## config.mk

```make
export PLATFORM = asap7
export DESIGN_NAME = proc_multicycle_ctrl
export DESIGN_NICKNAME = d
export VERILOG_FILES = /design/src/rtl/tinyrv1_pkg.sv /design/src/rtl/proc_ctrl_decode.sv /design/src/rtl/proc_multicycle_ctrl.sv
export SDC_FILE = /design/constraint.sdc
export NUM_CORES = 1
export LEC_CHECK = 0
export BUFFER_PORTS_ARGS = -buffer_cell BUFx2_ASAP7_75t_R
export CAP_MARGIN = 20
export CORE_MARGIN = 1.2
export CORE_UTILIZATION = 50
export CORNER = TC
export DETAILED_ROUTE_END_ITERATION = 7
export PLACE_DENSITY_LB_ADDON = 0.3
export REMOVE_ABC_BUFFERS = 1
export SYNTH_ARGS = -nofsm -noshare
export SYNTH_HDL_FRONTEND = slang
export SYNTH_SLANG_ARGS = --single-unit
```

## constraint.sdc

```tcl
# times in ps, capacitances in fF
create_clock -name clk -period 561 [get_ports clk]
set_clock_uncertainty 20 [all_clocks]
set_input_delay 112.2 -clock clk [delete_from_list [all_inputs] [get_ports clk]]
set_output_delay 112.2 -clock clk [all_outputs]
set_load 2 [all_outputs]
```

## src/rtl/tinyrv1_pkg.sv

```systemverilog
// tinyrv1_pkg: encodings and enums shared by the multi-cycle control unit
package tinyrv1_pkg;
    localparam logic [6:0] OP_OP     = 7'b0110011;
    localparam logic [6:0] OP_IMM    = 7'b0010011;
    localparam logic [6:0] OP_LOAD   = 7'b0000011;
    localparam logic [6:0] OP_STORE  = 7'b0100011;
    localparam logic [6:0] OP_JAL    = 7'b1101111;
    localparam logic [6:0] OP_JALR   = 7'b1100111;
    localparam logic [6:0] OP_BRANCH = 7'b1100011;
    localparam logic [2:0] F3_ADD    = 3'b000;
    localparam logic [2:0] F3_LW     = 3'b010;
    localparam logic [2:0] F3_BNE    = 3'b001;
    localparam logic [6:0] F7_ADD    = 7'b0000000;
    localparam logic [6:0] F7_MUL    = 7'b0000001;
    localparam logic [1:0] IMM_I = 2'd0, IMM_S = 2'd1, IMM_J = 2'd2, IMM_B = 2'd3;
    localparam logic [1:0] PC_PLUS4 = 2'd0, PC_JAL = 2'd1, PC_JR = 2'd2, PC_BR = 2'd3;
    localparam logic [1:0] WB_ALU = 2'd0, WB_MEM = 2'd1, WB_MUL = 2'd2, WB_PC4 = 2'd3;
    typedef enum logic [3:0] {
        S_FETCH, S_FWAIT, S_DECODE, S_EXEC, S_MEM, S_MWAIT, S_MUL, S_MULWAIT, S_HALT
    } state_t;
    typedef enum logic [3:0] {
        C_ADD, C_MUL, C_ADDI, C_LW, C_SW, C_JAL, C_JR, C_BNE, C_ILL
    } iclass_t;
endpackage

```

## src/rtl/proc_ctrl_decode.sv

```systemverilog
// proc_ctrl_decode: classifies the instruction register into class, immediate format and legality
module proc_ctrl_decode
    import tinyrv1_pkg::*;
(
    input  logic [31:0] i_inst,
    output iclass_t     o_cls,
    output logic [1:0]  o_imm_type,
    output logic        o_illegal
);
    logic [6:0] w_op;
    logic [6:0] w_f7;
    logic [2:0] w_f3;
    logic       w_unused;
    assign w_unused = ^i_inst[19:15];
    always_comb begin
        w_op = i_inst[6:0];
        w_f3 = i_inst[14:12];
        w_f7 = i_inst[31:25];
        o_cls = (w_op == OP_OP && w_f3 == F3_ADD && w_f7 == F7_ADD) ? C_ADD :
                (w_op == OP_OP && w_f3 == F3_ADD && w_f7 == F7_MUL) ? C_MUL :
                (w_op == OP_IMM && w_f3 == F3_ADD)                  ? C_ADDI :
                (w_op == OP_LOAD && w_f3 == F3_LW)                  ? C_LW :
                (w_op == OP_STORE && w_f3 == F3_LW)                 ? C_SW :
                (w_op == OP_JAL)                                    ? C_JAL :
                (w_op == OP_JALR && w_f3 == F3_ADD && i_inst[11:7] == 5'd0 && i_inst[31:20] == 12'd0) ? C_JR :
                (w_op == OP_BRANCH && w_f3 == F3_BNE)               ? C_BNE : C_ILL;
        o_imm_type = (o_cls == C_SW)  ? IMM_S :
                     (o_cls == C_JAL) ? IMM_J :
                     (o_cls == C_BNE) ? IMM_B : IMM_I;
        o_illegal = o_cls == C_ILL;
    end
endmodule

```

## src/rtl/proc_multicycle_ctrl.sv

```systemverilog
// proc_multicycle_ctrl: sequences fetch/decode/execute/memory/writeback for the multi-cycle TinyRV1 datapath
module proc_multicycle_ctrl
    import tinyrv1_pkg::*;
#(
    parameter bit RESET_HALT = 1'b0
) (
    input  logic        clk,
    input  logic        reset,
    input  logic [31:0] inst,
    input  logic        eq,
    output logic        mem_req_val,
    input  logic        mem_req_rdy,
    output logic        mem_req_type,
    output logic        mem_addr_sel,
    input  logic        mem_resp_val,
    output logic        mul_req_val,
    input  logic        mul_req_rdy,
    input  logic        mul_resp_val,
    output logic        ir_en,
    output logic        pc_en,
    output logic [1:0]  pc_sel,
    output logic [1:0]  imm_type,
    output logic        op2_sel,
    output logic        rf_wen,
    output logic [1:0]  wb_sel,
    output logic        illegal,
    output logic        halted
);
    state_t     r_state;
    logic       r_illegal;
    iclass_t    w_cls;
    logic [1:0] w_imm;
    logic       w_ill;
    logic       w_ex;
    logic       w_mem_done;
    logic       w_mul_done;

    proc_ctrl_decode u_decode (
        .i_inst     (inst),
        .o_cls      (w_cls),
        .o_imm_type (w_imm),
        .o_illegal  (w_ill)
    );

    always_ff @(posedge clk) begin
        if (reset) begin
            r_state   <= RESET_HALT ? S_HALT : S_FETCH;
            r_illegal <= 1'b0;
        end else begin
            case (r_state)
                S_FETCH:   if (mem_req_rdy) r_state <= S_FWAIT;
                S_FWAIT:   if (mem_resp_val) r_state <= S_DECODE;
                S_DECODE: begin
                    if (w_ill) r_illegal <= 1'b1;
                    r_state <= w_ill ? S_HALT :
                               (w_cls == C_MUL) ? S_MUL :
                               (w_cls == C_LW || w_cls == C_SW) ? S_MEM : S_EXEC;
                end
                S_EXEC:    r_state <= S_FETCH;
                S_MEM:     if (mem_req_rdy) r_state <= S_MWAIT;
                S_MWAIT:   if (mem_resp_val) r_state <= S_FETCH;
                S_MUL:     if (mul_req_rdy) r_state <= S_MULWAIT;
                S_MULWAIT: if (mul_resp_val) r_state <= S_FETCH;
                default:   r_state <= S_HALT;
            endcase
        end
    end

    // Outputs are Mealy: handshake responses must act in the cycle they arrive
    always_comb begin
        w_ex         = r_state == S_EXEC;
        w_mem_done   = r_state == S_MWAIT && mem_resp_val;
        w_mul_done   = r_state == S_MULWAIT && mul_resp_val;
        mem_req_val  = r_state == S_FETCH || r_state == S_MEM;
        mem_req_type = r_state == S_MEM && w_cls == C_SW;
        mem_addr_sel = r_state == S_MEM;
        mul_req_val  = r_state == S_MUL;
        ir_en        = r_state == S_FWAIT && mem_resp_val;
        pc_en        = w_ex || w_mem_done || w_mul_done;
        pc_sel       = !w_ex ? PC_PLUS4 :
                       (w_cls == C_JAL) ? PC_JAL :
                       (w_cls == C_JR) ? PC_JR :
                       (w_cls == C_BNE && !eq) ? PC_BR : PC_PLUS4;
        imm_type     = (r_state == S_DECODE || w_ex || r_state == S_MEM) ? w_imm : IMM_I;
        op2_sel      = (w_ex && w_cls == C_ADDI) || r_state == S_MEM;
        rf_wen       = (w_ex && (w_cls == C_ADD || w_cls == C_ADDI || w_cls == C_JAL)) ||
                       (w_mem_done && w_cls == C_LW) || w_mul_done;
        wb_sel       = (w_ex && w_cls == C_JAL) ? WB_PC4 :
                       w_mul_done ? WB_MUL :
                       (w_mem_done && w_cls == C_LW) ? WB_MEM : WB_ALU;
        illegal      = r_illegal;
        halted       = r_state == S_HALT;
    end
endmodule
```

==> impl_metrics.toml, run 1 <==
[sta]
maxSlewHeadroom_pct = 69.61
setup-tns-final_ps = 0
finalSetupViolations = 0
drv_slew = 0
tightestPinTransition_ps = 97.24
fin_crit_sh_pct = 86.42
fin_crit_ps = 484.8
max_freq_mhz = 2063
finalHoldViolCount = 0
rsz0062_at_grt = "false"

[setup_path]
cp-end-kind = "output port"
r2r_slack_ps = 273
reg2reg_depth = 5
start_kind = "input port"
critical_path_arrival_ps = 353
r2r_end = "r_state[1]"
cp_max_fo = 3
critPathKind = "input port to output port"
required_ps = 429
reg2reg_from = "r_state[1]"

[run]
maxCapViolations = 0

[clock_network]
cts-resized-gates = 0
clock_sinks = 5
clock_latency_ps = 36
clockRootBuffer = "BUFx2"
clockBufferDepth = 2
numCtsBuffers = 3
cts_setup_buffers = 0
tritoncts = "built"
cts.clk_slew.worst_paths_ps = 13
cts_hold_buffers = 0
cts_max_level = 1

[grt]
grt_max_degree = 13
grt_first_pass_wirelength_um = 562
grt_use_total_pct = 7.300
grt_pass1_vias = 1390
grt_overflow = 0

[logic_synthesis]
synthDistinctLibCells = 30
syn_area_sq_um = 13.14
synth_comb_area_leader = "simple AND/OR/NAND/NOR gates"
yosysSeqAreaShare_pct = 11.10
synth-seq-cells = 5
ys_top_cells_by_area = "DFFHQNx1 11%, OR4x1 11%, AND4x1 8.5%"
synth_compound_area_share_pct = 20.64
synth-simple-area-share_pct = 56.60
synth_warnings = 1
synth_xor_area_share_pct = 1.221
syn_area_per_cell_sq_um = 0.1043
synth_cells = 126
yosys.area.top_type = "DFFHQNx1"
yosysTopAreaCellShare_pct = 11.10
synth_fa_ha_area_share_pct = 0

[hold_path]
min_to = "illegal"
hp-start = "illegal"
min_path_type = "flip-flop to flip-flop"
min_path_cells = 2

[die]
num_rows = 18
boundaryPins = 55
fp.dieArea_sq_um = 56.63
die_y_um = 7.525
core-area_sq_um = 24.67
dieWidth_um = 7.525
start_util_pct = 53.25

[route]
wl_m4_um = 33
wl_um = 337
vias = 1402
ant_nets = 0
drt-m2-wl_um = 125
drc = 0
wl_per_cell_um = 1.628
drt_iter0_drc = 7
via_per_inst = 6.773
dr.pass1.iters = 3
top_layer_used = "M5"
wl_m3_um = 140

[run_status]
status = "finished clean"

[pwr]
power_frac_comb_pct = 60.5
leakage_nw = 15.01
p_per_area_nw_per_um2 = 5384
p_sw_uw = 39.80
swShare_pct = 42.72
peakVddDrop_v = 0.003068
power_frac_clock_pct = 12.5
p_total_uw = 93.17
internal_power_uw = 53.36
power_frac_seq_pct = 27.0

[cells_and_area]
final_nets = 211
seqCellArea_sq_um = 1.458
multi_input_area_sq_um = 10.31
final_cell_area_sq_um = 17.31
final_cell_count_no_fill = 207
final_cell_mix = "53 x BUFx2, 14 x OR4x1, 13 x INVx1"
final_common_cell = "BUFx2"
fill_cells = 145
diodes = 0
area_growth_pct = 31.74
drive_above_1_share_pct = 43.86

[placed_design]
hpwl_um = 289.4
routabilityCongestion = 0.5069
dp_cells = 203
port_buffers = 49
dpl_cell_area_sq_um = 17.01
-- critical path, stage by stage --
cell	delay (ps)
BUFx2	15
OR4x1	46
OR3x1	35
OR5x1	56
AND5x1	32
OR3x2	34
BUFx2	22
-- area by class of cell --
| class | instances | share of cell area (%) |
|---|---|---|
| flip-flops and latches | 5 | 8.425 |
| clock buffers | 4 | 1.685 |
| multi-input cells | 99 | 59.56 |
| well taps | 36 | 6.066 |
| inverters | 14 | 3.623 |
| repair buffers | 49 | 20.64 |
-- worst max-delay path by stage --
stage,startpoint,to,slack [ps]
finish,inst[28],rf_wen,76
global placement,inst[3],rf_wen,78
detailed placement,inst[28],rf_wen,77
global route,inst[28],rf_wen,70
floorplan,inst[28],rf_wen,121
CTS,inst[3],rf_wen,77
-- metrics by stage --
stage / hold slack, ps / util [%] / setup WS (ps)
2_1_floorplan: 53.22 / - / 120.8
6_report: 46.67 / 70.15 / 76.19
4_1_cts: 47.70 / 70.15 / 76.85
3_3_place_gp: 46.07 / 68.97 / 78.05
5_1_grt: 49.31 / 70.15 / 70.09
3_5_place_dp: 47.45 / 68.97 / 77.49
-- sequential cells by signal (all words and copies together) (netlist names) --
register	count
r_state	4
illegal	1
-- per-layer routing --
layer  GRT usage (%)  up-vias
M3             12.59      101
M5             5.298        0
M4             2.728       34
M2             15.62      701
M7                 0        -
M6                 0        0
M1                 -      566
-- power by group through the flow --
stage	clock, mW	sequential, mW	combinational (mW)
after global routing	0.0126	0.0257	0.0591
after global placement	0	0.0252	0.0553
after detailed placement	0	0.0252	0.0563
final	0.0116	0.0252	0.0564
after CTS	0.0117	0.0250	0.0564
after floorplan	0	0.0240	0.0431
-- Yosys cell counts --
cell type,count
AOI211x1,2
AO21x1,4
OR5x1,5
OR2x2,5
OR3x2,1
AO33x2,1
AO32x1,1
INVx1,13
DFFHQNx1,5
AO22x1,2
AND2x2,7
OAI22x1,1
BUFx6f,2
AO31x2,1
AND5x1,1
XOR2x2,1
INVx2,1
AND3x1,9
OA21x2,4
AOI21x1,3
OAI21x1,1
AND4x1,11
NAND2x1,8
AO211x2,1
BUFx2,5
OR3x1,8
NOR2x1,6
OR4x1,14
BUFx3,1
NOR3x1,2
-- kinds of logic (layout without fill, tap and decap cells) --
family | after synthesis | after routing
compound gates | 21 | 21
xor+xnor | 1 | 1
buf+inv | 22 | 67
flops | 5 | 5
simple gates | 77 | 77
Note: power is estimated with default switching activity, not from simulation.
==> run 2, diff against run 1 <==
CORE_UTILIZATION = 25   (was 50)
==> impl_metrics.toml, run 2 (synthesis results as in run 1) <==
[route]
dr.pass1.iters = 2
ant_nets = 0
wl_um = 379
vias = 1366
via_per_inst = 6.126
drt_iter0_drc = 55
wl_per_cell_um = 1.700
drc = 0

[die]
die_y_um = 9.648
num_rows = 26
boundaryPins = 55
dieWidth_um = 9.648
fp.dieArea_sq_um = 93.08
start_util_pct = 26.06
core-area_sq_um = 50.42

[setup_path]
crit_buf_inv = 2
cp_max_fo = 3
start_kind = "input port"
slowest_stage = "OR5x1"
cp_cell_sequence = "BUFx2, OR4x1, OR3x1, OR5x1, AND5x1, OR3x2, BUFx2"
required_ps = 429
critical_path_arrival_ps = 354
cp_top_family = "simple AND/OR/NAND/NOR gates"
critPathKind = "input port to output port"
critPathMaxStageDelay_ps = 55
worst_path_most_repeated_cell = "BUFx2"
cp-end-kind = "output port"

[sta]
max_freq_mhz = 2055
fin_crit_sh_pct = 86.72
finalSetupViolations = 0
finalHoldViolCount = 0
drv_slew = 0
rsz0062_at_grt = "false"
maxSlewHeadroom_pct = 69.50
holdWs_ps = 46.82
fin_crit_ps = 486.5
setup-tns-final_ps = 0
tightestPinTransition_ps = 97.61

[clock_network]
cts_hold_buffers = 0
cts.clk_slew.worst_paths_ps = 12
tritoncts = "built"
cts_max_level = 1
clock_sinks = 5
clockBufferDepth = 2
cts-resized-gates = 0
cts_setup_buffers = 0
clock_latency_ps = 36
clockRootBuffer = "BUFx2"
numCtsBuffers = 3

[cells_and_area]
largest-register = "r_state"
largest_register_ffs = 4
diodes = 0
final_common_cell = "BUFx2"
final_nets = 211
fill_cells = 284
area_growth_pct = 35.29
final_cell_area_sq_um = 17.77
drive_above_1_share_pct = 43.86
final_cell_mix = "53 x BUFx2, 14 x OR4x1, 13 x INVx1"

[grt]
grt_use_total_pct = 5.105
grt_overflow = 0
grt_max_degree = 13
grt_pass1_vias = 1338
grt_first_pass_wirelength_um = 614

[pwr]
leakage_nw = 15.01
power_frac_comb_pct = 60.6
internal_power_uw = 53.38
swShare_pct = 42.87
power_frac_clock_pct = 12.3
p_sw_uw = 40.07
peakVddDrop_v = 0.0008924
p_per_area_nw_per_um2 = 5259
power_frac_seq_pct = 27.1

[placed_design]
dpl_cell_area_sq_um = 17.48
port_buffers = 49
routabilityCongestion = 0.5226
hpwl_um = 324.3

[run_status]
status = "finished clean"

[run]
maxCapViolations = 0

[hold_path]
min_path_type = "flip-flop to flip-flop"
## run 2: cell counts in the layout (fill, tap and decap cells not counted)
No cell type changed its count.
## run 2: metal layers
layer	wire (um)	up-vias	track usage, %
M1	-	566	-
M2	157	709	11.07
M3	161	74	9.296
M4	43	17	2.973
M5	16	0	1.594
M6	0	0	0
M7	0	-	0
## run 2: worst register-to-register path: cells and delay by family (launching register included)
family,cells,stage delay (ps)
flip-flops,1,91
AND/OR/NAND/NOR,5,172
## run 2: metrics by stage
| step | cells | power (mW) | setup slack (ps) | util (%) |
|---|---|---|---|---|
| final | 223 | 0.09346 | 74.48 | 35.25 |
| after global routing | 223 | 0.09791 | 68.44 | 35.25 |
| after CTS | 223 | 0.09375 | 73.83 | 35.25 |
| after detailed placement | 219 | 0.08232 | 73.95 | 34.67 |
| after global placement | 219 | 0.08227 | 74.20 | 34.67 |
| after floorplan | 118 | 0.06707 | 120.8 | - |
## run 2: power groups by stage
stage / Combinational [mW] / Clock (mW) / Sequential, mW
4_1_cts: 0.0569 / 0.0116 / 0.0252
5_1_grt: 0.0598 / 0.0122 / 0.0259
2_1_floorplan: 0.0431 / 0 / 0.0240
3_5_place_dp: 0.0568 / 0 / 0.0255
3_3_place_gp: 0.0568 / 0 / 0.0255
6_report: 0.0567 / 0.0115 / 0.0253
## run 2: area by class of cell
class	instances	area, sq um	area share (%)
well taps	52	1.516	8.532
repair buffers	49	3.572	20.10
flip-flops and latches	5	1.458	8.203
inverters	14	0.6269	3.527
multi-input cells	99	10.31	58.00
clock buffers	4	0.2916	1.641
## run 2: final timing paths
kind	cells after the start	slack [ps]	from	endpoint
min reg2reg	2	47	illegal	illegal
max reg2reg	5	276	r_state[1]	r_state[1]
max	7	74	inst[28]	rf_wen
min	2	47	illegal	illegal
==> run 3, diff against run 2 <==
CELL_PAD_IN_SITES_DETAIL_PLACEMENT = 0   (was default)
CELL_PAD_IN_SITES_GLOBAL_PLACEMENT = 1   (was default)
CORE_UTILIZATION = 34   (was 25)
SYNTH_HIERARCHICAL = 1   (was default)
SYNTH_MINIMUM_KEEP_SIZE = 0   (was default)
==> impl_metrics.toml, run 3 <==
[run_status]
status = "finished clean"

[die]
start_util_pct = 36.55
fp.dieArea_sq_um = 71.30
core-area_sq_um = 33.99
dieWidth_um = 8.444
boundaryPins = 55
die_y_um = 8.444
num_rows = 21

[setup_path]
critPathMaxStageDelay_ps = 46
required_ps = 429
crit_buf_inv = 3
cp_max_fo = 6
critical_path_arrival_ps = 398
critPathKind = "input port to output port"
slowest_stage = "OR5x1"
cp_cell_sequence = "BUFx2, OR4x1, OR2x2, OR5x1, AND4x2, INVx1, AND3x1, AND2x2, OA21x2, BUFx2"
start_kind = "input port"
cp_top_family = "simple AND/OR/NAND/NOR gates"
worst_path_most_repeated_cell = "BUFx2"
cp-end-kind = "output port"

[clock_network]
numCtsBuffers = 3
clockRootBuffer = "BUFx2"
clock_latency_ps = 36
clock_sinks = 5
cts_hold_buffers = 0
tritoncts = "built"
cts.clk_slew.worst_paths_ps = 12
clockBufferDepth = 2
cts_max_level = 1
cts_setup_buffers = 0
cts-resized-gates = 0

[route]
vias = 1263
drt_iter0_drc = 11
wl_um = 311
drc = 0
via_per_inst = 6.043
wl_per_cell_um = 1.488
dr.pass1.iters = 3
ant_nets = 0

[logic_synthesis]
synth_xor_area_share_pct = 1.291
yosysSeqAreaShare_pct = 11.74
synth_comb_area_leader = "simple AND/OR/NAND/NOR gates"
synth_fa_ha_area_share_pct = 0
yosys.area.top_type = "DFFHQNx1"
yosysTopAreaCellShare_pct = 11.74
synthArstFlopShare_pct = 0
synthDistinctLibCells = 32
synth.most_common_cell = "INVx1"
ys_top_cells_by_area = "DFFHQNx1 12%, AND2x2 7.0%, AND3x1 7.0%"
synth_cells = 120
synth_warnings = 33
synth_compound_area_share_pct = 19.25
syn_area_per_cell_sq_um = 0.1035
ys_dominant_reg_cell = "DFFHQNx1"
synth-simple-area-share_pct = 54.93
syn_area_sq_um = 12.42
synth-seq-cells = 5
synth_common_cells = "15 x INVx1, 10 x AND2x2, 10 x AND3x1"

[cells_and_area]
fill_cells = 207
largest_register_ffs = 4
drive_above_1_share_pct = 50.30
area_growth_pct = 35.68
final_cell_count_no_fill = 209
diodes = 0
largest-register = "r_state"
final_cell_mix = "53 x BUFx2, 15 x INVx1, 10 x AND3x1, 10 x AND2x2, 8 x OR4x1"
final_nets = 207
final_common_cell = "BUFx2"

[sta]
drv_slew = 0
maxSlewHeadroom_pct = 71.81
finalHoldViolCount = 0
finalSetupViolations = 0
fin_crit_sh_pct = 94.58
max_freq_mhz = 1885
holdWs_ps = 34.05
fin_crit_ps = 530.6
tightestPinTransition_ps = 90.22
rsz0062_at_grt = "false"
setup-tns-final_ps = 0

[placed_design]
dp_cells = 205
port_buffers = 49
hpwl_um = 274.7
routabilityCongestion = 0.4915

[pwr]
peakVddDrop_v = 0.0007906
p_per_area_nw_per_um2 = 2820
leakage_nw = 15.97

[grt]
grt_pass1_vias = 1294
grt_use_total_pct = 5.530
grt_max_degree = 11
grt_first_pass_wirelength_um = 518
grt_overflow = 0

[run]
maxCapViolations = 0

[hold_path]
min_path_type = "flip-flop to flip-flop"
==> run 3: changes by cell type after synthesis, moves of 3 or more <==
cell,before,now
OA211x2,0,3
AND2x2,7,10
AND5x1,1,7
NAND2x1,8,2
OR4x1,14,8
AND4x1,11,6
OR5x1,5,2
==> run 3: final timing paths <==
path | to | cells after the start | slack (ps) | startpoint
min | illegal | 1 | 34 | illegal
min reg2reg | illegal | 1 | 34 | illegal
max reg2reg | r_state[1] | 5 | 297 | r_state[3]
max | pc_sel[0] | 10 | 30 | inst[13]
==> run 3: cell type report <==
class | instances | area, sq um | area share [%]
Inverter | 19 | 0.9331 | 5.536
Clock buffer | 4 | 0.2916 | 1.730
Sequential cell | 5 | 1.458 | 8.651
Tap cell | 42 | 1.225 | 7.266
Timing Repair Buffer | 49 | 3.572 | 21.19
Multi-Input combinational cell | 90 | 9.375 | 55.62
==> run 3: worst reg2reg max path: cells and delay by family, from the launching register on <==
| family | cells | stage delay [ps] |
|---|---|---|
| flops | 1 | 87 |
| simple gates | 3 | 101 |
| compound gates | 2 | 44 |
==> run 3: through the flow <==
stage / power (mW) / util, % / worst slack (ps) / cell area, sq um
final: 0.04754 / 49.59 / 30.38 / 16.85
after global routing: 0.04974 / 49.59 / 19.54 / 16.85
after CTS: 0.04775 / 49.59 / 29.70 / 16.85
after detailed placement: 0.03640 / 48.73 / 30.50 / 16.56
after global placement: 0.03616 / 48.73 / 31.86 / 16.56
after floorplan: 0.02805 / - / 82.31 / 11.77
==> run 3: per-layer routing <==
layer	routed length, um	vias to the layer above	track usage, %
M3	127	73	9.913
M5	16	0	2.676
M4	40	17	3.160
M2	126	635	11.63
M7	0	-	0
M1	-	538	-
M6	0	0	0
==> run 3: power breakdown <==
group	switching [mW]	leakage, nW	total (mW)	internal (mW)
registers	0.00241	1.11	0.0150	0.0126
logic	0.0108	14.6	0.0211	0.0102
clock network	0.00438	0.273	0.0115	0.00713
==> run 3: cell families (layout without fill, tap and decap cells) <==
logic type,count (synthesis),in the layout
and+or+nand+nor,69,69
xor gates and xnor gates,1,1
AOI/OAI and AO/OA,20,20
buffers and inverters,25,72
DFF,5,5
